The PDK used here is ASAP7 with modified .lib files: the timing, capacitance and power values were changed, while the .lef, .gds and wire RC files are unchanged. All results below are for the modified .lib, and differ from what the original PDK gives.

$ cat src/rtl/inst_fetch_if.sv
// inst_fetch_if: PC-in, instruction-memory and decode-side handshake bundle of inst_fetch.
// master is the fetch block's view; slave is the surrounding pipeline and memory.
interface inst_fetch_if;
    logic [31:0] pc_i;
    logic        pc_valid_i;
    logic        pc_ready_o;
    logic        imem_req_o;
    logic [31:0] imem_addr_o;
    logic [31:0] imem_rdata_i;
    logic        imem_ack_i;
    logic        flush_i;
    logic        id_ready_i;
    logic [31:0] inst_o;
    logic [31:0] inst_pc_o;
    logic        inst_valid_o;
    modport master (
        input  pc_i, pc_valid_i, imem_rdata_i, imem_ack_i, flush_i, id_ready_i,
        output pc_ready_o, imem_req_o, imem_addr_o, inst_o, inst_pc_o, inst_valid_o
    );
    modport slave (
        output pc_i, pc_valid_i, imem_rdata_i, imem_ack_i, flush_i, id_ready_i,
        input  pc_ready_o, imem_req_o, imem_addr_o, inst_o, inst_pc_o, inst_valid_o
    );
endinterface

$ cat src/rtl/inst_fetch.sv
// inst_fetch: single-outstanding instruction fetch with a DEPTH-entry FIFO toward decode.
// Define IF_BYPASS_EN to forward ack data straight to decode when the queue is empty.
module inst_fetch #(
    parameter int          DEPTH    = 2,
    parameter logic [31:0] NOP_INST = 32'h00000013
) (
    input logic         clk,
    input logic         rst,
    inst_fetch_if.master bus
);
    localparam int AW = $clog2(DEPTH);
    typedef enum logic [1:0] {IDLE, REQ, DRAIN} state_e;
    state_e        state_q, state_d;
    logic [31:0]   addr_q, addr_d;
    logic [AW:0]   count_q, count_d;
    logic [AW-1:0] wptr_q, wptr_d, rptr_q, rptr_d;
    logic [31:0]   data_mem [DEPTH];
    logic [31:0]   pc_mem [DEPTH];
    logic          full, accept, ack_ok, byp, push, pop, has_entry;
    assign full      = count_q == (AW+1)'(DEPTH);
    assign has_entry = count_q != '0;
    assign bus.pc_ready_o = state_q == IDLE && !full && !bus.flush_i;
    assign accept    = bus.pc_valid_i && bus.pc_ready_o;
    assign ack_ok    = state_q == REQ && bus.imem_ack_i && !bus.flush_i;
`ifdef IF_BYPASS_EN
    assign byp = ack_ok && !has_entry;
`else
    assign byp = 1'b0;
`endif
    // A bypassed word consumed by decode in its ack cycle never enters the queue.
    assign push = ack_ok && !(byp && bus.id_ready_i);
    assign pop  = has_entry && bus.id_ready_i;
    assign bus.imem_req_o   = state_q != IDLE;
    assign bus.imem_addr_o  = addr_q;
    assign bus.inst_valid_o = has_entry || byp;
    assign bus.inst_o    = byp ? bus.imem_rdata_i : has_entry ? data_mem[rptr_q] : NOP_INST;
    assign bus.inst_pc_o = byp ? addr_q : has_entry ? pc_mem[rptr_q] : 32'h0;
    always_comb begin
        state_d = state_q;
        addr_d  = accept ? bus.pc_i : addr_q;
        case (state_q)
            IDLE:    state_d = accept ? REQ : IDLE;
            REQ:     state_d = bus.imem_ack_i ? IDLE : bus.flush_i ? DRAIN : REQ;
            DRAIN:   state_d = bus.imem_ack_i ? IDLE : DRAIN;
            default: state_d = IDLE;
        endcase
    end
    always_comb begin
        count_d = bus.flush_i ? '0 : count_q + (AW+1)'(push) - (AW+1)'(pop);
        wptr_d  = bus.flush_i ? '0 : push ? wptr_q + AW'(1) : wptr_q;
        rptr_d  = bus.flush_i ? '0 : pop ? rptr_q + AW'(1) : rptr_q;
    end
    always_ff @(posedge clk or posedge rst) begin
        if (rst) begin
            state_q <= IDLE;
            addr_q  <= '0;
            count_q <= '0;
            wptr_q  <= '0;
            rptr_q  <= '0;
        end else begin
            state_q <= state_d;
            addr_q  <= addr_d;
            count_q <= count_d;
            wptr_q  <= wptr_d;
            rptr_q  <= rptr_d;
        end
    end
    always_ff @(posedge clk) begin
        if (push) begin
            data_mem[wptr_q] <= bus.imem_rdata_i;
            pc_mem[wptr_q]   <= addr_q;
        end
    end
endmodule
$ cat src/flat_wrapper.sv
// flat-port wrapper written by rule: the top's interface ports become plain ports
module inst_fetch_flat 
#(
    parameter int          DEPTH    = 2,
    parameter logic [31:0] NOP_INST = 32'h00000013
)
  (clk, rst, bus_pc_i, bus_pc_valid_i, bus_imem_rdata_i, bus_imem_ack_i, bus_flush_i, bus_id_ready_i, bus_pc_ready_o, bus_imem_req_o, bus_imem_addr_o, bus_inst_o, bus_inst_pc_o, bus_inst_valid_o);
  inst_fetch_if bus_i ();
  input logic clk;
  input logic rst;
  input wire logic [$bits(bus_i.pc_i)-1:0] bus_pc_i;
  input wire logic [$bits(bus_i.pc_valid_i)-1:0] bus_pc_valid_i;
  input wire logic [$bits(bus_i.imem_rdata_i)-1:0] bus_imem_rdata_i;
  input wire logic [$bits(bus_i.imem_ack_i)-1:0] bus_imem_ack_i;
  input wire logic [$bits(bus_i.flush_i)-1:0] bus_flush_i;
  input wire logic [$bits(bus_i.id_ready_i)-1:0] bus_id_ready_i;
  output wire logic [$bits(bus_i.pc_ready_o)-1:0] bus_pc_ready_o;
  output wire logic [$bits(bus_i.imem_req_o)-1:0] bus_imem_req_o;
  output wire logic [$bits(bus_i.imem_addr_o)-1:0] bus_imem_addr_o;
  output wire logic [$bits(bus_i.inst_o)-1:0] bus_inst_o;
  output wire logic [$bits(bus_i.inst_pc_o)-1:0] bus_inst_pc_o;
  output wire logic [$bits(bus_i.inst_valid_o)-1:0] bus_inst_valid_o;
  assign bus_i.pc_i = bus_pc_i;
  assign bus_i.pc_valid_i = bus_pc_valid_i;
  assign bus_i.imem_rdata_i = bus_imem_rdata_i;
  assign bus_i.imem_ack_i = bus_imem_ack_i;
  assign bus_i.flush_i = bus_flush_i;
  assign bus_i.id_ready_i = bus_id_ready_i;
  assign bus_pc_ready_o = bus_i.pc_ready_o;
  assign bus_imem_req_o = bus_i.imem_req_o;
  assign bus_imem_addr_o = bus_i.imem_addr_o;
  assign bus_inst_o = bus_i.inst_o;
  assign bus_inst_pc_o = bus_i.inst_pc_o;
  assign bus_inst_valid_o = bus_i.inst_valid_o;
  inst_fetch #(.DEPTH(DEPTH), .NOP_INST(NOP_INST)) u_core (.clk(clk), .rst(rst), .bus(bus_i));
endmodule
$ cat config.mk
export PLATFORM = asap7
export DESIGN_NAME = inst_fetch_flat
export DESIGN_NICKNAME = d
export VERILOG_FILES = /design/src/rtl/inst_fetch_if.sv /design/src/rtl/inst_fetch.sv /design/src/flat_wrapper.sv
export SDC_FILE = /design/constraint.sdc
export NUM_CORES = 1
export LEC_CHECK = 0
export BUFFER_PORTS_ARGS = -buffer_cell BUFx4_ASAP7_75t_R
export CAP_MARGIN = 10
export CORE_MARGIN = 1
export CORE_UTILIZATION = 58
export CORNER = WC
export CTS_BUF_LIST = BUFx2_ASAP7_75t_R BUFx4_ASAP7_75t_R BUFx8_ASAP7_75t_R
export CTS_CLUSTER_DIAMETER = 40
export CTS_CLUSTER_SIZE = 30
export DETAILED_ROUTE_END_ITERATION = 8
export GPL_TIMING_DRIVEN = 0
export PLACE_DENSITY = 0.84
export SYNTH_ARGS = -nofsm -noshare
export SYNTH_HDL_FRONTEND = slang
export SYNTH_SLANG_ARGS = --single-unit
export WC_NLDM_LIB_FILES = /design/modified/asap7sc7p5t_AO_RVT_SS_nldm_211120.lib /design/modified/asap7sc7p5t_INVBUF_RVT_SS_nldm_220122.lib /design/modified/asap7sc7p5t_OA_RVT_SS_nldm_211120.lib /design/modified/asap7sc7p5t_SIMPLE_RVT_SS_nldm_211120.lib /design/modified/asap7sc7p5t_SEQ_RVT_SS_nldm_220123.lib
$ cat constraint.sdc
# times in ps, capacitances in fF
create_clock -name clk -period 460 [get_ports clk]
set_clock_uncertainty 10 [all_clocks]
set_input_delay 46 -clock clk [delete_from_list [all_inputs] [get_ports clk]]
set_output_delay 46 -clock clk [all_outputs]
set_load 2 [all_outputs]
$ cat asap7_excerpts/config.mk
# Excerpt of asap7/config.mk
# The design's config.mk overrides what is set with ?=.
export DONT_USE_CELLS          = *x1p*_ASAP7* *xp*_ASAP7*
export DONT_USE_CELLS          += SDF* ICG*
export IO_PLACER_H             ?= M4
export IO_PLACER_V             ?= M5
export PLACE_DENSITY ?= 0.60
export MIN_ROUTING_LAYER       ?= M2
export MIN_CLK_ROUTING_LAYER   ?= M4
export MAX_ROUTING_LAYER       ?= M7
$ cat asap7_excerpts/tech.lef
# Excerpt of asap7/lef/asap7_tech_1x_201209.lef
LAYER M1
  TYPE ROUTING ;
  DIRECTION VERTICAL ;
  PITCH 0.036 ;
  WIDTH 0.018 ;
END M1
LAYER M2
  TYPE ROUTING ;
  DIRECTION HORIZONTAL ;
  WIDTH 0.018 ;
  PITCH 0.045 0.036 ;
END M2
LAYER M3
  TYPE ROUTING ;
  DIRECTION VERTICAL ;
  PITCH 0.036 ;
  WIDTH 0.018 ;
END M3
LAYER M4
  TYPE ROUTING ;
  DIRECTION HORIZONTAL ;
  PITCH 0.048 ;
  WIDTH 0.024 ;
END M4
LAYER M5
  TYPE ROUTING ;
  DIRECTION VERTICAL ;
  PITCH 0.048 ;
  WIDTH 0.024 ;
END M5
LAYER M6
  TYPE ROUTING ;
  DIRECTION HORIZONTAL ;
  PITCH 0.064 ;
  WIDTH 0.032 ;
END M6
LAYER M7
  TYPE ROUTING ;
  DIRECTION VERTICAL ;
  PITCH 0.064 ;
  WIDTH 0.032 ;
  TYPE ROUTING ;
  DIRECTION VERTICAL ;
END M7
# Excerpt of asap7/lef/asap7sc7p5t_28_R_1x_220121a.lef
SITE asap7sc7p5t
  CLASS CORE ;
  SIZE 0.054 BY 0.270 ;
END asap7sc7p5t
$ cat asap7_excerpts/setRC.tcl
# Excerpt of asap7/setRC.tcl
# Resistance in kohm and capacitance in fF, per um of wire. Final timing uses extracted values instead.
set_layer_rc -layer M2 -resistance 4.62311E-02 -capacitance 1.84542E-01
set_layer_rc -layer M3 -resistance 3.63251E-02 -capacitance 1.53955E-01
set_layer_rc -layer M4 -resistance 2.03083E-02 -capacitance 1.89434E-01
set_layer_rc -layer M5 -resistance 1.93005E-02 -capacitance 1.71593E-01
set_layer_rc -layer M6 -resistance 1.18619E-02 -capacitance 1.76146E-01
set_layer_rc -layer M7 -resistance 1.25311E-02 -capacitance 1.47030E-01
set_wire_rc -signal -resistance 3.23151E-02 -capacitance 1.73323E-01
set_wire_rc -clock -resistance 5.13971E-02 -capacitance 1.44549E-01
$ cat asap7_excerpts/modified/cells.lib
/* modified .lib (not the original values) */
/* Excerpt of the modified library that the flow read. It holds, for a selection of cell families,
   the type with the most instances after synthesis of the first run. Some cells of the worst setup
   path after synthesis of the first run are included. Some of that path's arcs have their delay
   table, with only the index points near the path's slews and loads. Of an arc's conditions, only
   those that set its delay on the path are kept. The other tables are samples, cut to their first
   index points. All files have the units and conditions of the first. Other cells, attributes and
   tables are omitted. */
/* /design/modified/asap7sc7p5t_AO_RVT_SS_nldm_211120.lib (modified) */
library (asap7sc7p5t_AO_RVT_SS_nldm_211120) {
  delay_model : table_lookup;
  capacitive_load_unit (1,ff);
  leakage_power_unit : "1pW";
  time_unit : "1ps";
  voltage_unit : "1V";
  input_threshold_pct_fall : 50;
  input_threshold_pct_rise : 50;
  nom_voltage : 0.63;
  output_threshold_pct_fall : 50;
  output_threshold_pct_rise : 50;
  slew_lower_threshold_pct_fall : 10;
  slew_lower_threshold_pct_rise : 10;
  slew_upper_threshold_pct_fall : 90;
  slew_upper_threshold_pct_rise : 90;
  lu_table_template (delay_template_7x7_x1) {
    variable_1 : input_net_transition;
    variable_2 : total_output_net_capacitance;
  }
  cell (AO21x1_ASAP7_75t_R) {
    area : 0.08748;
    leakage_power () {
      value : 1930.64;
    }
    pin (Y) {
      direction : output;
      function : "(A1 * A2) + (B)";
      max_capacitance : 46.08;
    }
    pin (A1) {
      direction : input;
      capacitance : 0.452765;
    }
    pin (A2) {
      direction : input;
      capacitance : 0.464862;
    }
    pin (B) {
      direction : input;
      capacitance : 0.465644;
    }
  }
  cell (AOI211x1_ASAP7_75t_R) {
    area : 0.17496;
    pin (Y) {
      direction : output;
      function : "(!A1 * !B * !C) + (!A2 * !B * !C)";
      max_capacitance : 46.08;
      timing () {
        related_pin : "C";
        timing_sense : negative_unate;
        timing_type : combinational;
        when : "(!A1 * A2 * !B)";
        cell_fall (delay_template_7x7_x1) {
          index_1 ("40, 80");
          index_2 ("2.88, 5.76, 11.52");
          values ( \
            "32.9496, 46.4264, 73.276", \
            "45.151, 61.3757, 88.3322" \
          );
        }
      }
    }
    pin (A1) {
      direction : input;
      capacitance : 0.669443;
    }
    pin (A2) {
      direction : input;
      capacitance : 0.741719;
    }
    pin (B) {
      direction : input;
      capacitance : 0.721702;
    }
    pin (C) {
      direction : input;
      capacitance : 0.79588;
    }
  }
}
/* /design/modified/asap7sc7p5t_INVBUF_RVT_SS_nldm_220122.lib (modified) */
library (asap7sc7p5t_INVBUF_RVT_SS_nldm_211120) {
  lu_table_template (delay_template_7x7_x1) {
    variable_1 : input_net_transition;
    variable_2 : total_output_net_capacitance;
  }
  cell (BUFx2_ASAP7_75t_R) {
    area : 0.0729;
    leakage_power () {
      value : 2017.91;
    }
    pin (Y) {
      direction : output;
      function : "A";
      max_capacitance : 92.16;
    }
    pin (A) {
      direction : input;
      capacitance : 0.51663;
    }
  }
  cell (BUFx6f_ASAP7_75t_R) {
    area : 0.1458;
    pin (Y) {
      direction : output;
      function : "A";
      max_capacitance : 184.32;
      timing () {
        related_pin : "A";
        timing_sense : positive_unate;
        timing_type : combinational;
        cell_rise (delay_template_7x7_x1) {
          index_1 ("40, 80");
          index_2 ("2.88, 5.76");
          values ( \
            "32.3525, 36.0475", \
            "41.5436, 45.4311" \
          );
        }
      }
    }
    pin (A) {
      direction : input;
      capacitance : 1.14162;
    }
  }
  cell (INVx1_ASAP7_75t_R) {
    area : 0.04374;
    leakage_power () {
      value : 1357.74;
    }
    pin (Y) {
      direction : output;
      function : "!A";
      max_capacitance : 46.08;
      timing () {
        related_pin : "A";
        timing_sense : negative_unate;
        timing_type : combinational;
        cell_rise (delay_template_7x7_x1) {
          index_1 ("5, 10, 20");
          index_2 ("0.72, 1.44");
          values ( \
            "8.44563, 12.4298", \
            "9.94968, 13.9613", \
            "12.9285, 17.0245" \
          );
        }
      }
    }
    pin (A) {
      direction : input;
      capacitance : 0.572978;
    }
  }
}
/* /design/modified/asap7sc7p5t_OA_RVT_SS_nldm_211120.lib (modified) */
library (asap7sc7p5t_OA_RVT_SS_nldm_211120) {
  lu_table_template (delay_template_7x7_x1) {
    variable_1 : input_net_transition;
    variable_2 : total_output_net_capacitance;
  }
  power_lut_template (power_template_7x7_x1) {
    variable_1 : input_transition_time;
    variable_2 : total_output_net_capacitance;
  }
  cell (OA21x2_ASAP7_75t_R) {
    area : 0.10206;
    leakage_power () {
      value : 4567.09;
    }
    pin (Y) {
      direction : output;
      function : "(A1 * B) + (A2 * B)";
      max_capacitance : 92.16;
      timing () {
        related_pin : "A2";
        timing_sense : positive_unate;
        timing_type : combinational;
        cell_rise (delay_template_7x7_x1) {
          index_1 ("5, 10, 20");
          index_2 ("1.44, 2.88");
          values ( \
            "18.6384, 22.2763", \
            "19.6168, 23.2738", \
            "21.6874, 25.3072" \
          );
        }
      }
      internal_power () {
        related_pin : "B";
        when : "(!A1 * A2)";
        rise_power (power_template_7x7_x1) {
          index_1 ("5, 10, 20");
          index_2 ("1.44, 2.88");
          values ( \
            "0.132148, 0.137953", \
            "0.130299, 0.1359", \
            "0.127176, 0.132248" \
          );
        }
      }
    }
    pin (A1) {
      direction : input;
      capacitance : 0.446314;
    }
    pin (A2) {
      direction : input;
      capacitance : 0.472344;
    }
    pin (B) {
      direction : input;
      capacitance : 0.462499;
    }
  }
}
/* /design/modified/asap7sc7p5t_SIMPLE_RVT_SS_nldm_211120.lib (modified) */
library (asap7sc7p5t_SIMPLE_RVT_SS_nldm_211120) {
  lu_table_template (delay_template_7x7_x1) {
    variable_1 : input_net_transition;
    variable_2 : total_output_net_capacitance;
  }
  power_lut_template (power_template_7x7_x1) {
    variable_1 : input_transition_time;
    variable_2 : total_output_net_capacitance;
  }
  cell (AND2x2_ASAP7_75t_R) {
    area : 0.08748;
    leakage_power () {
      value : 3658.71;
    }
    pin (Y) {
      direction : output;
      function : "(A * B)";
      max_capacitance : 92.16;
      timing () {
        related_pin : "A";
        timing_sense : positive_unate;
        timing_type : combinational;
        cell_rise (delay_template_7x7_x1) {
          index_1 ("5, 10");
          index_2 ("1.44, 2.88, 5.76");
          values ( \
            "26.6317, 31.9717, 41.3769", \
            "27.9737, 33.3111, 42.7229" \
          );
        }
      }
    }
    pin (A) {
      direction : input;
      capacitance : 0.366947;
    }
    pin (B) {
      direction : input;
      capacitance : 0.402118;
    }
  }
  cell (NAND2x1_ASAP7_75t_R) {
    area : 0.08748;
    leakage_power () {
      value : 1713.43;
    }
    pin (Y) {
      direction : output;
      function : "(!A) + (!B)";
      max_capacitance : 46.08;
      internal_power () {
        related_pin : "B";
        rise_power (power_template_7x7_x1) {
          index_1 ("5, 10");
          index_2 ("0.72, 1.44, 2.88");
          values ( \
            "0.241541, 0.249096, 0.254592", \
            "0.231621, 0.241081, 0.247633" \
          );
        }
      }
    }
    pin (A) {
      direction : input;
      capacitance : 0.721421;
    }
    pin (B) {
      direction : input;
      capacitance : 0.721066;
    }
  }
  cell (NAND2x2_ASAP7_75t_R) {
    area : 0.1458;
    pin (Y) {
      direction : output;
      function : "(!A) + (!B)";
      max_capacitance : 92.16;
      timing () {
        related_pin : "B";
        timing_sense : negative_unate;
        timing_type : combinational;
        cell_rise (delay_template_7x7_x1) {
          index_1 ("80, 160");
          index_2 ("1.44, 2.88, 5.76");
          values ( \
            "35.6843, 45.427, 60.7732", \
            "47.7925, 61.3538, 82.4618" \
          );
        }
      }
    }
    pin (A) {
      direction : input;
      capacitance : 1.39715;
    }
    pin (B) {
      direction : input;
      capacitance : 1.49054;
    }
  }
  cell (NOR2x1_ASAP7_75t_R) {
    area : 0.08748;
    leakage_power () {
      value : 1744.76;
    }
    pin (Y) {
      direction : output;
      function : "(!A * !B)";
      max_capacitance : 46.08;
      timing () {
        related_pin : "A";
        timing_sense : negative_unate;
        timing_type : combinational;
        cell_rise (delay_template_7x7_x1) {
          index_1 ("5, 10, 20");
          index_2 ("0.72, 1.44");
          values ( \
            "14.0841, 18.7807", \
            "15.7326, 20.464", \
            "18.5862, 23.353" \
          );
        }
      }
    }
    pin (A) {
      direction : input;
      capacitance : 0.864989;
    }
    pin (B) {
      direction : input;
      capacitance : 0.879202;
    }
  }
  cell (OR3x1_ASAP7_75t_R) {
    area : 0.08748;
    leakage_power () {
      value : 1297.88;
    }
    pin (Y) {
      direction : output;
      function : "(A) + (B) + (C)";
      max_capacitance : 46.08;
      timing () {
        related_pin : "A";
        timing_sense : positive_unate;
        timing_type : combinational;
        cell_rise (delay_template_7x7_x1) {
          index_1 ("5, 10");
          index_2 ("0.72, 1.44");
          values ( \
            "16.1707, 20.2673", \
            "17.6366, 21.7534" \
          );
        }
      }
    }
    pin (A) {
      direction : input;
      capacitance : 0.455819;
    }
    pin (B) {
      direction : input;
      capacitance : 0.424049;
    }
    pin (C) {
      direction : input;
      capacitance : 0.424482;
    }
  }
  cell (TIEHIx1_ASAP7_75t_R) {
    area : 0.04374;
    leakage_power () {
      value : 1.96362;
    }
    pin (H) {
      direction : output;
      function : "1";
    }
  }
}
/* /design/modified/asap7sc7p5t_SEQ_RVT_SS_nldm_220123.lib (modified) */
library (asap7sc7p5t_SEQ_RVT_SS_nldm_220123) {
  lu_table_template (delay_template_7x7) {
    variable_1 : input_net_transition;
    variable_2 : total_output_net_capacitance;
  }
  power_lut_template (passive_power_template_7x1) {
    variable_1 : input_transition_time;
  }
  cell (DFFASRHQNx1_ASAP7_75t_R) {
    area : 0.37908;
    pin (QN) {
      direction : output;
      function : "IQN";
      max_capacitance : 46.08;
      timing () {
        related_pin : "CLK";
        timing_sense : non_unate;
        timing_type : rising_edge;
        cell_fall (delay_template_7x7) {
          index_1 ("5, 10");
          index_2 ("1.44, 2.88, 5.76");
          values ( \
            "83.4195, 96.6214, 115.733", \
            "85.143, 98.3475, 117.446" \
          );
        }
      }
    }
    pin (CLK) {
      direction : input;
      capacitance : 0.407943;
    }
    pin (D) {
      direction : input;
      capacitance : 0.496142;
    }
    pin (RESETN) {
      direction : input;
      capacitance : 0.661783;
    }
    pin (SETN) {
      direction : input;
      capacitance : 0.964825;
    }
    ff (IQN,IQNN) {
      clear : "!SETN";
      clocked_on : "CLK";
      next_state : "!D";
      preset : "!RESETN";
    }
  }
  cell (DFFHQNx1_ASAP7_75t_R) {
    area : 0.2916;
    leakage_power () {
      value : 4281.61;
    }
    pin (QN) {
      direction : output;
      function : "IQN";
      max_capacitance : 46.08;
    }
    pin (CLK) {
      direction : input;
      capacitance : 0.41984;
      internal_power () {
        when : "(!D * !QN)";
        fall_power (passive_power_template_7x1) {
          index_1 ("5, 10, 20");
          values ( \
            "0.636336, 0.633371, 0.627594" \
          );
        }
      }
    }
    pin (D) {
      direction : input;
      capacitance : 0.493242;
    }
    ff (IQN,IQNN) {
      clocked_on : "CLK";
      next_state : "!D";
    }
  }
}
(results with the modified .lib)
Use of the excerpt's cells after synthesis of the first run
Cells by type: NAND2x1 (number 132, area of all instances 11.547 um^2); DFFHQNx1 (number 128, area of all instances 37.325 um^2); BUFx2 (number 107, area of all instances 7.800 um^2); INVx1 (number 101, area of all instances 4.418 um^2); AO21x1 (number 100, area of all instances 8.748 um^2); OA21x2 (number 99, area of all instances 10.104 um^2); DFFASRHQNx1 (number 38, area of all instances 14.405 um^2); NOR2x1 (number 35, area of all instances 3.062 um^2); AND2x2 (number 33, area of all instances 2.887 um^2); BUFx6f (number 7, area of all instances 1.021 um^2); NAND2x2 (number 2, area of all instances 0.292 um^2); OR3x1 (number 2, area of all instances 0.175 um^2); AOI211x1 (number 1, area of all instances 0.175 um^2); TIEHIx1 (number 1, area of all instances 0.044 um^2); types not in the excerpt (12) (number 84, area of all instances 9.579 um^2); all cells (number 870, area of all instances 111.581 um^2).

Slew, load and delay along the worst setup path after synthesis of the first run
OpenSTA, ideal clock, no wires.

Path type: register to register. Clock arrival at the launching flip-flop: 0.0 ps.

Arc by arc: DFFASRHQNx1 (pins CLK -> QN, transitions rise -> fall, slew at the input 0.0 ps, fanout 7, output load 4.44 fF, cell delay 105.2 ps, arrival at the output 105.2 ps); NAND2x2 (pins A -> Y, transitions fall -> rise, slew at the input 69.4 ps, fanout 2, output load 2.80 fF, cell delay 46.4 ps, arrival at the output 151.6 ps); AOI211x1 (pins C -> Y, transitions rise -> fall, slew at the input 51.3 ps, fanout 8, output load 5.51 fF, cell delay 49.4 ps, arrival at the output 201.1 ps); NAND2x2 (pins B -> Y, transitions fall -> rise, slew at the input 117.3 ps, fanout 5, output load 4.37 fF, cell delay 62.2 ps, arrival at the output 263.2 ps); BUFx6f (pins A -> Y, transitions rise -> rise, slew at the input 72.8 ps, fanout 10, output load 4.72 fF, cell delay 42.3 ps, arrival at the output 305.6 ps); OA21x2 (pins A2 -> Y, transitions rise -> rise, slew at the input 19.6 ps, fanout 1, output load 0.50 fF, cell delay 19.2 ps, arrival at the output 324.8 ps).

Arrival time: 324.8 ps. Required time: 419.8 ps. Setup slack: 95.0 ps.

(results with the modified .lib)
==> metrics.txt, run 1 <==
# TYPE chip_impl_metric gauge
chip_impl_metric{name="globalRouteOverflowTotal",unit=""} 0
chip_impl_metric{name="first_global_vias",unit=""} 8554
chip_impl_metric{name="synth_area",unit="µm²"} 111.6
chip_impl_metric{name="dpl_worst_slack",unit="ps"} 29.48
chip_impl_metric{name="drc_errors",unit=""} 0
chip_impl_info{name="worstSetupEndpointType",value="output port"} 1
chip_impl_metric{name="design.die.area",unit="µm²"} 251.9
chip_impl_metric{name="fin_crit_share",unit="%"} 102.6
chip_impl_metric{name="postRouteAntennaNets",unit=""} 0
chip_impl_metric{name="power.static_leakage",unit="nW"} 2842
chip_impl_metric{name="starting_density_of_the_core",unit="%"} 58.62
chip_impl_metric{name="timing.hold.worst_path_depth",unit=""} 4
chip_impl_info{name="synth_area_leaders",value="DFFHQNx1_ASAP7_75t_R (33%), DFFASRHQNx1_ASAP7_75t_R (13%), NAND2x1_ASAP7_75t_R (10%), OA21x2_ASAP7_75t_R (9.1%), AO21x1_ASAP7_75t_R (7.8%)"} 1
chip_impl_metric{name="timing.critical_path.fanout_max",unit=""} 10
chip_impl_metric{name="tritoncts.num_buffers",unit=""} 17
chip_impl_metric{name="setup_violations",unit=""} 55
chip_impl_info{name="failing_checks",value="negative setup slack"} 1
chip_impl_metric{name="grt_max_degree",unit=""} 24
chip_impl_metric{name="fin_area",unit="µm²"} 151.6
chip_impl_metric{name="pwr_cell_area",unit="nW/µm²"} 8952
chip_impl_metric{name="syn_area_per_cell",unit="µm²"} 0.1283
chip_impl_metric{name="port-buffer-count",unit=""} 167
chip_impl_metric{name="timing_max_transition_violations_final",unit=""} 0
chip_impl_metric{name="fillers",unit=""} 847
chip_impl_info{name="cp-endpoint",value="bus_inst_pc_o[27]"} 1
chip_impl_metric{name="post_synthesis_async_set_or_reset_flop_share",unit="%"} 22.89
chip_impl_metric{name="totalPowerFinal",unit="mW"} 1.357
chip_impl_metric{name="placementRows",unit=""} 51
chip_impl_metric{name="syn_inst",unit=""} 870
chip_impl_metric{name="place_area",unit="µm²"} 133.4
chip_impl_info{name="tritoncts",value="done"} 1
chip_impl_metric{name="clock_tree.buffer_depth",unit=""} 2
chip_impl_metric{name="gr-usage-all-layers",unit="%"} 12.59
chip_impl_metric{name="drtIter0Drc",unit=""} 162
chip_impl_metric{name="drive_above_1_share",unit="%"} 54.29
chip_impl_metric{name="sequential_element_share_of_the_synthesized_area",unit="%"} 46.36
chip_impl_metric{name="dr_wl_m3",unit="mm"} 1.355
chip_impl_metric{name="clock_latency",unit="ps"} 115
chip_impl_metric{name="io-pin-count",unit=""} 169
chip_impl_info{name="cell_with_the_most_instances_after_synthesis",value="NAND2x1_ASAP7_75t_R"} 1
chip_impl_metric{name="postSynthRegisterBits",unit=""} 166
chip_impl_metric{name="worst_ep_arrival_time",unit="ps"} 416
chip_impl_metric{name="detail_route.wl_per_cell",unit="µm"} 1.926
chip_impl_metric{name="max_cap_violations",unit=""} 0
chip_impl_metric{name="m4RoutedLength",unit="µm"} 303
chip_impl_metric{name="worst_slew_margin_rel",unit="%"} 56.41
chip_impl_metric{name="cts_sinks",unit=""} 166
chip_impl_info{name="regToRegEndpoint",value="u_core.bus.imem_addr_o[16]"} 1
chip_impl_info{name="timing_worst_setup_path_type",value="reg -> out"} 1
chip_impl_metric{name="n_antenna_cell",unit=""} 0
chip_impl_info{name="synth_commonest_cells",value="NAND2x1_ASAP7_75t_R (132), DFFHQNx1_ASAP7_75t_R (128), BUFx2_ASAP7_75t_R (107), INVx1_ASAP7_75t_R (101), AO21x1_ASAP7_75t_R (100)"} 1
chip_impl_metric{name="cts.clk_slew.worst_paths",unit="ps"} 28
chip_impl_metric{name="worst_r2r_path_depth",unit=""} 8
chip_impl_metric{name="detailedPlacementHpwl",unit="mm"} 1.740
chip_impl_metric{name="die_h",unit="µm"} 15.87
chip_impl_metric{name="layout_min_cycle_time",unit="ps"} 472.0
chip_impl_metric{name="grt_first_pass_wirelength",unit="mm"} 4.047
chip_impl_metric{name="vdd.ir_drop.worst",unit="µV"} 3179
chip_impl_metric{name="synth_top_area_share",unit="%"} 33.45
chip_impl_metric{name="cts_htree_levels",unit=""} 4
chip_impl_metric{name="drt-m2-wl",unit="µm"} 910
chip_impl_metric{name="yosys.cell_types.count",unit=""} 26
chip_impl_metric{name="dr_total_vias",unit=""} 9183
chip_impl_metric{name="clock.fmax",unit="MHz"} 2119
chip_impl_metric{name="die-width",unit="µm"} 15.87
chip_impl_info{name="critPathLaunch",value="u_core.rptr_q"} 1
chip_impl_metric{name="wl",unit="mm"} 2.666
chip_impl_info{name="critical_path.startpoint_type",value="flop"} 1
chip_impl_metric{name="area_growth",unit="%"} 35.88
chip_impl_info{name="setup_repair_after_global_routing_missed_its_margin",value="yes"} 1
chip_impl_metric{name="gp_congestion",unit=""} 0.5545
chip_impl_metric{name="required",unit="ps"} 404
chip_impl_metric{name="layout.nets",unit=""} 1339
chip_impl_metric{name="timing.final.hold_violations",unit=""} 0
chip_impl_metric{name="tightestPinTransition",unit="ps"} 139.5
chip_impl_metric{name="fin_ws",unit="ps"} -11.99
chip_impl_metric{name="r2r_slack",unit="ps"} 8
chip_impl_metric{name="drt-pass1-iter-count",unit=""} 4
chip_impl_metric{name="vias_per_std_cell",unit=""} 6.635
chip_impl_info{name="cts.root.buffer_cell",value="BUFx4_ASAP7_75t_R"} 1
chip_impl_metric{name="final_util",unit="%"} 79.65
chip_impl_info{name="synthDominantAreaCellType",value="DFFHQNx1_ASAP7_75t_R"} 1
chip_impl_metric{name="floorplan.core_area",unit="µm²"} 190.4
chip_impl_info{name="min-delay-path-class",value="in -> reg"} 1
chip_impl_metric{name="yosys_warnings",unit=""} 1
chip_impl_info{name="synth_top_flop_cell",value="DFFHQNx1_ASAP7_75t_R"} 1
chip_impl_info{name="outcome",value="finished with violations"} 1
chip_impl_info{name="reg2reg_from",value="u_core.state_q[1]"} 1
==> sequential cells by signal (all words and copies together) (netlist names) <==
name,cells
u_core.rptr_q,1
u_core.bus.imem_addr_o,32
u_core.data_mem,64
u_core.pc_mem,64
u_core.wptr_q,1
u_core.count_q,2
u_core.state_q,2
==> power by group <==
part           switching (mW)  internal [mW]  total [mW]
Combinational           0.113          0.237       0.352
Clock                   0.126          0.167       0.292
Sequential             0.0486          0.664       0.713
==> layout by cell type (no fill, tap or decap) <==
cell type	synthesis	final
BUFx2_ASAP7_75t_R	107	259
BUFx4_ASAP7_75t_R	0	165
NAND2x1_ASAP7_75t_R	132	131
DFFHQNx1_ASAP7_75t_R	128	128
AO21x1_ASAP7_75t_R	100	100
INVx1_ASAP7_75t_R	101	99
OA21x2_ASAP7_75t_R	99	99
OA211x2_ASAP7_75t_R	62	62
DFFASRHQNx1_ASAP7_75t_R	38	38
TIEHIx1_ASAP7_75t_R	1	38
NOR2x1_ASAP7_75t_R	35	35
AND2x2_ASAP7_75t_R	33	33
BUFx6f_ASAP7_75t_R	7	17
BUFx8_ASAP7_75t_R	0	17
BUFx3_ASAP7_75t_R	5	16
INVx2_ASAP7_75t_R	1	6
BUFx4f_ASAP7_75t_R	1	6
AND3x1_ASAP7_75t_R	5	5
INVx4_ASAP7_75t_R	0	4
NAND2x2_ASAP7_75t_R	2	3
INVx5_ASAP7_75t_R	0	3
INVx6_ASAP7_75t_R	0	3
AOI21x1_ASAP7_75t_R	2	2
AND4x1_ASAP7_75t_R	2	2
OR3x1_ASAP7_75t_R	2	2
OAI21x1_ASAP7_75t_R	2	2
AOI211x1_ASAP7_75t_R	1	1
OR4x1_ASAP7_75t_R	1	1
OR5x1_ASAP7_75t_R	1	1
AND5x1_ASAP7_75t_R	1	1
AND5x2_ASAP7_75t_R	1	1
INVx3_ASAP7_75t_R	0	1
BUFx10_ASAP7_75t_R	0	1
==> cells by family (layout without fill, tap and decap cells) <==
family | count (synthesis) | in the layout | synth area share, %
compound gates | 266 | 266 | 23.95
buf+inv | 222 | 597 | 12.41
simple gates | 215 | 215 | 17.24
flops | 166 | 166 | 46.36
other cells | 1 | 38 | 0.03920
==> layout make-up <==
type                    count  area (µm²)  area share (%)
flip-flops and latches    166       51.73           34.12
multi-input cells         481       46.01           30.35
clock inverters            14       1.254          0.8270
inverters                 102       4.505           2.971
repair buffers            343       30.15           19.89
clock buffers              18       3.076           2.029
tie cells                  38       1.662           1.096
plain buffers             120       10.25           6.760
well taps                 102       2.974           1.962
==> worst max-delay path: stages, from the launching register on <==
cell	delay, ps
DFFASRHQNx1_ASAP7_75t_R	95
BUFx3_ASAP7_75t_R	52
BUFx3_ASAP7_75t_R	48
OA211x2_ASAP7_75t_R	34
BUFx2_ASAP7_75t_R	29
BUFx4_ASAP7_75t_R	40
==> worst min-delay path by stage <==
stage                    startpoint                          to
5_1_grt                bus_pc_i[13]  u_core.bus.imem_addr_o[13]
2_1_floorplan           bus_pc_i[0]   u_core.bus.imem_addr_o[0]
3_3_place_gp   u_core.pc_mem[1][19]        u_core.pc_mem[1][19]
4_1_cts              bus_pc_valid_i  u_core.bus.imem_addr_o[17]
3_5_place_dp   u_core.pc_mem[1][15]        u_core.pc_mem[1][15]
6_report                bus_pc_i[8]   u_core.bus.imem_addr_o[8]
==> repair_timing <==
action	in CTS	in global routing
endpoints found under the setup margin	66	65
setup buffers	7	4
pin swaps	2	0
hold buffers	139	25
hold endpoints to repair	124	25
gates resized for setup	37	13
==> per-layer routing <==
| layer | global-route usage, % | part of all wire (%) | vias up |
|---|---|---|---|
| M5 | 3.685 | 3.6 | 0 |
| M4 | 3.992 | 11 | 123 |
| M7 | 0 | 0 | - |
| M2 | 27.36 | 34 | 4864 |
| M3 | 26.41 | 51 | 687 |
| M6 | 0 | 0 | 0 |
| M1 | - | - | 3509 |
==> through the flow <==
stage / instances / hold slack [ps] / TNS [ps]
after detailed placement: 1177 / 69.12 / 0
after global placement: 1176 / 69.30 / 0
final: 1384 / 8.414 / -293.8
after floorplan: 907 / 39.51 / 0
after CTS: 1355 / 1.115 / -500.6
after global routing: 1384 / 0.2938 / -1262
Power figures use the tool's default switching activity.
==> run 2, diff against run 1 <==
- CORE_UTILIZATION: 58 -> 57
- PLACE_DENSITY: 0.84 -> 0.83
(results with the modified .lib)
==> metrics.txt, run 2 (synthesized netlist as in run 1, its figures left out) <==
# TYPE chip_impl_metric gauge
chip_impl_info{name="tritoncts",value="done"} 1
chip_impl_metric{name="setup_violations",unit=""} 12
chip_impl_metric{name="max_cap_violations",unit=""} 0
chip_impl_metric{name="globalRouteOverflowTotal",unit=""} 0
chip_impl_metric{name="layout.nets",unit=""} 1335
chip_impl_metric{name="pwr_cell_area",unit="nW/µm²"} 8678
chip_impl_metric{name="wl",unit="mm"} 2.744
chip_impl_metric{name="cts.clk_slew.worst_paths",unit="ps"} 25
chip_impl_metric{name="clock.fmax",unit="MHz"} 2097
chip_impl_metric{name="drtIter0Drc",unit=""} 183
chip_impl_metric{name="tightestPinTransition",unit="ps"} 87.02
chip_impl_metric{name="area_growth",unit="%"} 41.21
chip_impl_metric{name="layout_min_cycle_time",unit="ps"} 476.8
chip_impl_metric{name="timing_max_transition_violations_final",unit=""} 0
chip_impl_metric{name="die_h",unit="µm"} 15.99
chip_impl_metric{name="m4RoutedLength",unit="µm"} 294
chip_impl_metric{name="power.static_leakage",unit="nW"} 3207
chip_impl_info{name="critical_path.startpoint_type",value="flop"} 1
chip_impl_metric{name="gp_congestion",unit=""} 0.5703
chip_impl_metric{name="fin_ws",unit="ps"} -16.79
chip_impl_info{name="outcome",value="finished with violations"} 1
chip_impl_metric{name="starting_density_of_the_core",unit="%"} 58.16
chip_impl_metric{name="fin_crit_share",unit="%"} 103.7
chip_impl_metric{name="drt-pass1-iter-count",unit=""} 3
chip_impl_metric{name="vdd.ir_drop.worst",unit="µV"} 3674
chip_impl_metric{name="worst_ep_arrival_time",unit="ps"} 421
chip_impl_metric{name="place_area",unit="µm²"} 133.5
chip_impl_metric{name="dr_total_vias",unit=""} 9112
chip_impl_metric{name="worst_slew_margin_rel",unit="%"} 72.81
chip_impl_metric{name="tritoncts.num_buffers",unit=""} 17
chip_impl_info{name="mostFrequentLayoutCells",value="BUFx2_ASAP7_75t_R (215), NAND2x1_ASAP7_75t_R (131), DFFHQNx1_ASAP7_75t_R (128)"} 1
chip_impl_metric{name="placementRows",unit=""} 51
chip_impl_metric{name="gr-usage-all-layers",unit="%"} 12.28
chip_impl_metric{name="postRouteAntennaNets",unit=""} 0
chip_impl_info{name="worstSetupEndpointType",value="output port"} 1
chip_impl_metric{name="io-pin-count",unit=""} 169
chip_impl_metric{name="detail_route.wl_per_cell",unit="µm"} 1.988
chip_impl_metric{name="clock_tree.buffer_depth",unit=""} 2
chip_impl_metric{name="cts_htree_levels",unit=""} 4
chip_impl_metric{name="design.die.area",unit="µm²"} 255.7
chip_impl_metric{name="timing.final.hold_violations",unit=""} 0
chip_impl_metric{name="final_util",unit="%"} 82.13
chip_impl_metric{name="floorplan.core_area",unit="µm²"} 191.8
chip_impl_metric{name="detailedPlacementHpwl",unit="mm"} 1.803
chip_impl_metric{name="final.setup.tns",unit="ps"} -139.9
chip_impl_metric{name="clock_latency",unit="ps"} 117
chip_impl_metric{name="grt_first_pass_wirelength",unit="mm"} 4.090
chip_impl_metric{name="cts_sinks",unit=""} 166
chip_impl_info{name="top_layer",value="M5"} 1
chip_impl_metric{name="port-buffer-count",unit=""} 167
chip_impl_info{name="setup_repair_after_global_routing_missed_its_margin",value="yes"} 1
chip_impl_metric{name="dr_wl_m3",unit="mm"} 1.393
chip_impl_metric{name="first_global_vias",unit=""} 8472
chip_impl_metric{name="grt_max_degree",unit=""} 17
chip_impl_metric{name="drc_errors",unit=""} 0
chip_impl_metric{name="required",unit="ps"} 404
chip_impl_metric{name="fin_area",unit="µm²"} 157.6
chip_impl_metric{name="drt-m2-wl",unit="µm"} 956
chip_impl_metric{name="vias_per_std_cell",unit=""} 6.603
chip_impl_metric{name="timing.critical_path.fanout_max",unit=""} 10
chip_impl_metric{name="die-width",unit="µm"} 15.99
chip_impl_info{name="layout.cells.most_common",value="BUFx2_ASAP7_75t_R"} 1
chip_impl_metric{name="drive_above_1_share",unit="%"} 54.15
chip_impl_info{name="cts.root.buffer_cell",value="BUFx4_ASAP7_75t_R"} 1
chip_impl_info{name="timing_worst_setup_path_type",value="reg -> out"} 1
chip_impl_info{name="failing_checks",value="negative setup slack"} 1
chip_impl_info{name="min-delay-path-class",value="in -> reg"} 1
chip_impl_metric{name="n_antenna_cell",unit=""} 0
## run 2: cell count changes in the layout (fill, tap and decap cells not counted)
cell                 previous run  this run
BUFx6f_ASAP7_75t_R             17       110
BUFx4_ASAP7_75t_R             165       118
BUFx2_ASAP7_75t_R             259       215
BUFx12f_ASAP7_75t_R             0         7
BUFx4f_ASAP7_75t_R              6         1
BUFx3_ASAP7_75t_R              16        12
INVx3_ASAP7_75t_R               1         4
INVx2_ASAP7_75t_R               6         4
INVx5_ASAP7_75t_R               3         1
BUFx10_ASAP7_75t_R              1         0
INVx4_ASAP7_75t_R               4         3
INVx6_ASAP7_75t_R               3         2
## run 2: stage by stage
stage / hold WS (ps) / worst slack [ps] / cells / power [mW]
floorplan: 39.51 / 95.00 / 907 / 0.9562
global placement: 69.21 / 23.54 / 1176 / 1.039
detailed placement: 69.20 / 26.40 / 1178 / 1.045
CTS: 0.4144 / -15.22 / 1361 / 1.348
global route: 0.1874 / -28.72 / 1380 / 1.397
finish: 7.887 / -16.79 / 1380 / 1.367
## run 2: worst paths after layout
kind / from / end / slack [ps] / depth (start not counted)
worst max-delay path: u_core.rptr_q / bus_inst_o[11] / -17 / 5
worst min-delay path: bus_pc_i[2] / u_core.bus.imem_addr_o[2] / 8 / 4
worst max register to register: u_core.count_q[1] / u_core.bus.imem_addr_o[16] / 29 / 8
worst min register to register: u_core.pc_mem[1][10] / u_core.pc_mem[1][10] / 69 / 2
max in group asynchronous: rst / u_core.bus.imem_addr_o[29] / 278 / 7
min in group asynchronous: rst / u_core.bus.imem_addr_o[11] / 30 / 5
## run 2: power breakdown
group	total (mW)	switching [mW]	internal, mW
logic	0.364	0.115	0.247
clock network	0.290	0.120	0.170
registers	0.713	0.0485	0.664
total	1.37	0.283	1.08
## run 2: cell type report
type | instances | area, µm²
multi-input cells | 481 | 46.01
plain buffers | 110 | 13.44
clock inverters | 11 | 0.9331
tie cells | 38 | 1.662
well taps | 102 | 2.974
flip-flops and latches | 166 | 51.73
clock buffers | 21 | 3.295
fillers | 780 | 34.28
repair buffers | 349 | 32.99
inverters | 102 | 4.520
## run 2: repair_timing
item | CTS | global route
setup buffers | 9 | 3
pin swaps | 2 | 0
hold buffers | 142 | 24
gates resized for setup | 53 | 193
endpoints found under the setup margin | 66 | 65
hold endpoints to repair | 115 | 25
gates cloned | 0 | 2
## run 2: critical path: stages (launching register included)
cell                     delay (ps)
DFFASRHQNx1_ASAP7_75t_R          94
BUFx3_ASAP7_75t_R                51
BUFx2_ASAP7_75t_R                53
OA211x2_ASAP7_75t_R              35
BUFx2_ASAP7_75t_R                29
BUFx4_ASAP7_75t_R                41
## run 2: per-layer routing
layer / track usage [%] / vias to the layer above
M3: 25.56 / 629
M1: - / 3501
M7: 0 / -
M2: 26.55 / 4863
M6: 0 / 0
M5: 3.673 / 0
M4: 4.053 / 119
==> run 3, diff against run 2 <==
- CORE_UTILIZATION: 57 -> 52
- PLACE_DENSITY: 0.83 -> 0.8
- clock period: 460 -> 410 ps (I/O delays scaled with it)
(results with the modified .lib)
==> metrics.txt, run 3 (synthesized netlist as in run 1, its figures left out) <==
# TYPE chip_impl_metric gauge
chip_impl_metric{name="max_cap_violations",unit=""} 0
chip_impl_metric{name="timing.critical_path.fanout_max",unit=""} 10
chip_impl_metric{name="gp_congestion",unit=""} 0.5586
chip_impl_metric{name="grt_max_degree",unit=""} 17
chip_impl_metric{name="power.static_leakage",unit="nW"} 2910
chip_impl_metric{name="sequentialPowerShare",unit="%"} 52.3
chip_impl_metric{name="cts.clk_slew.worst_paths",unit="ps"} 28
chip_impl_metric{name="fillers",unit=""} 979
chip_impl_metric{name="vdd.ir_drop.worst",unit="µV"} 3597
chip_impl_metric{name="m4RoutedLength",unit="µm"} 319
chip_impl_metric{name="die-width",unit="µm"} 16.65
chip_impl_metric{name="cell_internal_pwr",unit="mW"} 1.195
chip_impl_metric{name="io-pin-count",unit=""} 169
chip_impl_metric{name="starting_density_of_the_core",unit="%"} 53.48
chip_impl_metric{name="worst_slew_margin_rel",unit="%"} 74.21
chip_impl_metric{name="dr_total_vias",unit=""} 9195
chip_impl_metric{name="power_frac_clock",unit="%"} 21.7
chip_impl_info{name="regToRegEndpoint",value="u_core.pc_mem[0][28]"} 1
chip_impl_metric{name="drt-pass1-iter-count",unit=""} 4
chip_impl_metric{name="timing.final.hold_violations",unit=""} 0
chip_impl_metric{name="timing_max_transition_violations_final",unit=""} 0
chip_impl_metric{name="drive_above_1_share",unit="%"} 54.76
chip_impl_metric{name="detail_route.wl_per_cell",unit="µm"} 1.948
chip_impl_metric{name="fin_ws",unit="ps"} -62.01
chip_impl_metric{name="area_growth",unit="%"} 38.42
chip_impl_info{name="critical_path.startpoint_type",value="flop"} 1
chip_impl_info{name="critPathLaunch",value="u_core.rptr_q"} 1
chip_impl_metric{name="clock_tree.buffer_depth",unit=""} 2
chip_impl_info{name="reg2reg_from",value="u_core.state_q[0]"} 1
chip_impl_info{name="min-delay-path-class",value="in -> reg"} 1
chip_impl_metric{name="globalRouteOverflowTotal",unit=""} 0
chip_impl_metric{name="drc_errors",unit=""} 0
chip_impl_metric{name="gr-usage-all-layers",unit="%"} 11.88
chip_impl_metric{name="tritoncts.num_buffers",unit=""} 17
chip_impl_metric{name="vias_per_std_cell",unit=""} 6.573
chip_impl_info{name="cts.root.buffer_cell",value="BUFx4_ASAP7_75t_R"} 1
chip_impl_metric{name="dr_wl_m3",unit="mm"} 1.363
chip_impl_metric{name="drtIter0Drc",unit=""} 153
chip_impl_metric{name="port-buffer-count",unit=""} 167
chip_impl_metric{name="cts_htree_levels",unit=""} 4
chip_impl_metric{name="pwr_cell_area",unit="nW/µm²"} 9885
chip_impl_info{name="setup_repair_after_global_routing_missed_its_margin",value="yes"} 1
chip_impl_info{name="worstSetupEndpointType",value="output port"} 1
chip_impl_metric{name="first_global_vias",unit=""} 8662
chip_impl_metric{name="layout.nets",unit=""} 1350
chip_impl_metric{name="postRouteAntennaNets",unit=""} 0
chip_impl_info{name="timing_worst_setup_path_type",value="reg -> out"} 1
chip_impl_metric{name="fin_crit_share",unit="%"} 115.1
chip_impl_metric{name="wl",unit="mm"} 2.725
chip_impl_metric{name="placementRows",unit=""} 53
chip_impl_metric{name="total_area_of_multi_input_combinational_cells",unit="µm²"} 46.01
chip_impl_metric{name="worst_r2r_path_depth",unit=""} 6
chip_impl_metric{name="switching_power",unit="mW"} 0.3288
chip_impl_info{name="failing_checks",value="negative setup slack"} 1
chip_impl_info{name="cp-endpoint",value="bus_inst_o[3]"} 1
chip_impl_metric{name="tightestPinTransition",unit="ps"} 82.51
chip_impl_metric{name="hold_slack",unit="ps"} 6.131
chip_impl_metric{name="totalPowerFinal",unit="mW"} 1.527
chip_impl_metric{name="register_area",unit="µm²"} 51.73
chip_impl_info{name="mostFrequentLayoutCells",value="BUFx2_ASAP7_75t_R (263), BUFx4_ASAP7_75t_R (160), NAND2x1_ASAP7_75t_R (131)"} 1
chip_impl_metric{name="power.combinational.fraction",unit="%"} 26.0
chip_impl_metric{name="layout_min_cycle_time",unit="ps"} 472.0
chip_impl_metric{name="floorplan.core_area",unit="µm²"} 208.6
chip_impl_metric{name="n_antenna_cell",unit=""} 0
chip_impl_info{name="tritoncts",value="done"} 1
chip_impl_metric{name="final_util",unit="%"} 74.03
chip_impl_info{name="outcome",value="finished with violations"} 1
chip_impl_metric{name="detailedPlacementHpwl",unit="mm"} 1.782
chip_impl_metric{name="design.die.area",unit="µm²"} 277.2
chip_impl_metric{name="required",unit="ps"} 359
chip_impl_metric{name="clock.fmax",unit="MHz"} 2119
chip_impl_metric{name="power.share.switching",unit="%"} 21.54
chip_impl_metric{name="drt-m2-wl",unit="µm"} 920
chip_impl_metric{name="worst_ep_arrival_time",unit="ps"} 421
chip_impl_metric{name="die_h",unit="µm"} 16.65
chip_impl_metric{name="clock_latency",unit="ps"} 118
chip_impl_metric{name="grt_first_pass_wirelength",unit="mm"} 4.243
chip_impl_metric{name="setup_violations",unit=""} 65
chip_impl_info{name="layout.cells.most_common",value="BUFx2_ASAP7_75t_R"} 1
chip_impl_metric{name="r2r_slack",unit="ps"} 11
chip_impl_metric{name="cts_sinks",unit=""} 166
run 3: worst max-delay path, stage by stage, from the launching register on:
cell and delay (ps):
DFFASRHQNx1_ASAP7_75t_R 97, BUFx3_ASAP7_75t_R 52, BUFx2_ASAP7_75t_R 52, OA211x2_ASAP7_75t_R 33, BUFx2_ASAP7_75t_R 28, BUFx4_ASAP7_75t_R 40
run 3: how the worst min path moves through the flow:
| stage | from | slack (ps) | to | cells after the start |
|---|---|---|---|---|
| 2_1_floorplan | bus_pc_i[0] | 35 | u_core.bus.imem_addr_o[0] | 1 |
| 5_1_grt | bus_imem_rdata_i[9] | -0.3 | u_core.data_mem[1][9] | 4 |
| 3_3_place_gp | u_core.pc_mem[1][22] | 69 | u_core.pc_mem[1][22] | 2 |
| 3_5_place_dp | rst | 68 | u_core.bus.imem_addr_o[12] | 2 |
| 4_1_cts | bus_imem_rdata_i[30] | 2 | u_core.data_mem[0][30] | 4 |
| 6_report | bus_imem_rdata_i[9] | 6 | u_core.data_mem[1][9] | 4 |
run 3: power groups by stage:
stage,Clock [mW],Sequential [mW],Combinational (mW)
6_report,0.331,0.799,0.397
5_1_grt,0.342,0.804,0.414
4_1_cts,0.330,0.799,0.392
3_5_place_dp,0,0.817,0.354
3_3_place_gp,0,0.815,0.351
2_1_floorplan,0,0.811,0.261
run 3: cell type report:
| cell class | instances | share of cell area, % |
|---|---|---|
| Multi-Input combinational cell | 481 | 29.79 |
| Buffer | 115 | 6.787 |
| Tap cell | 106 | 2.001 |
| Inverter | 102 | 2.926 |
| Tie cell | 38 | 1.076 |
| Sequential cell | 166 | 33.49 |
| Clock inverter | 15 | 1.492 |
| Clock buffer | 17 | 1.879 |
| Timing Repair Buffer | 359 | 20.55 |
run 3: timing repair:
item	4_1_cts	5_1_grt
hold endpoints to repair	125	6
setup buffers	9	2
setup endpoints to repair	96	130
gates resized for setup	69	15
hold buffers	173	6
pin swaps	2	2
run 3: per-stage QoR:
step / TNS, ps / instances / setup WS (ps) / instance area, µm²
after CTS: -3528 / 1393 / -64.38 / 153.7
after detailed placement: -751.5 / 1182 / -23.00 / 133.7
after global routing: -4378 / 1399 / -76.86 / 154.4
after global placement: -716.7 / 1180 / -21.63 / 133.3
after floorplan: 0 / 907 / 45.00 / 113.2
final: -3443 / 1399 / -62.01 / 154.4
run 3: routing by layer:
metal,global-route usage [%],share of wire (%),up-vias
M5,4.047,4.4,4
M2,25.21,34,4834
M4,4.330,12,150
M3,24.47,50,672
M7,0,0.037,-
M6,0,0,4
M1,-,-,3531
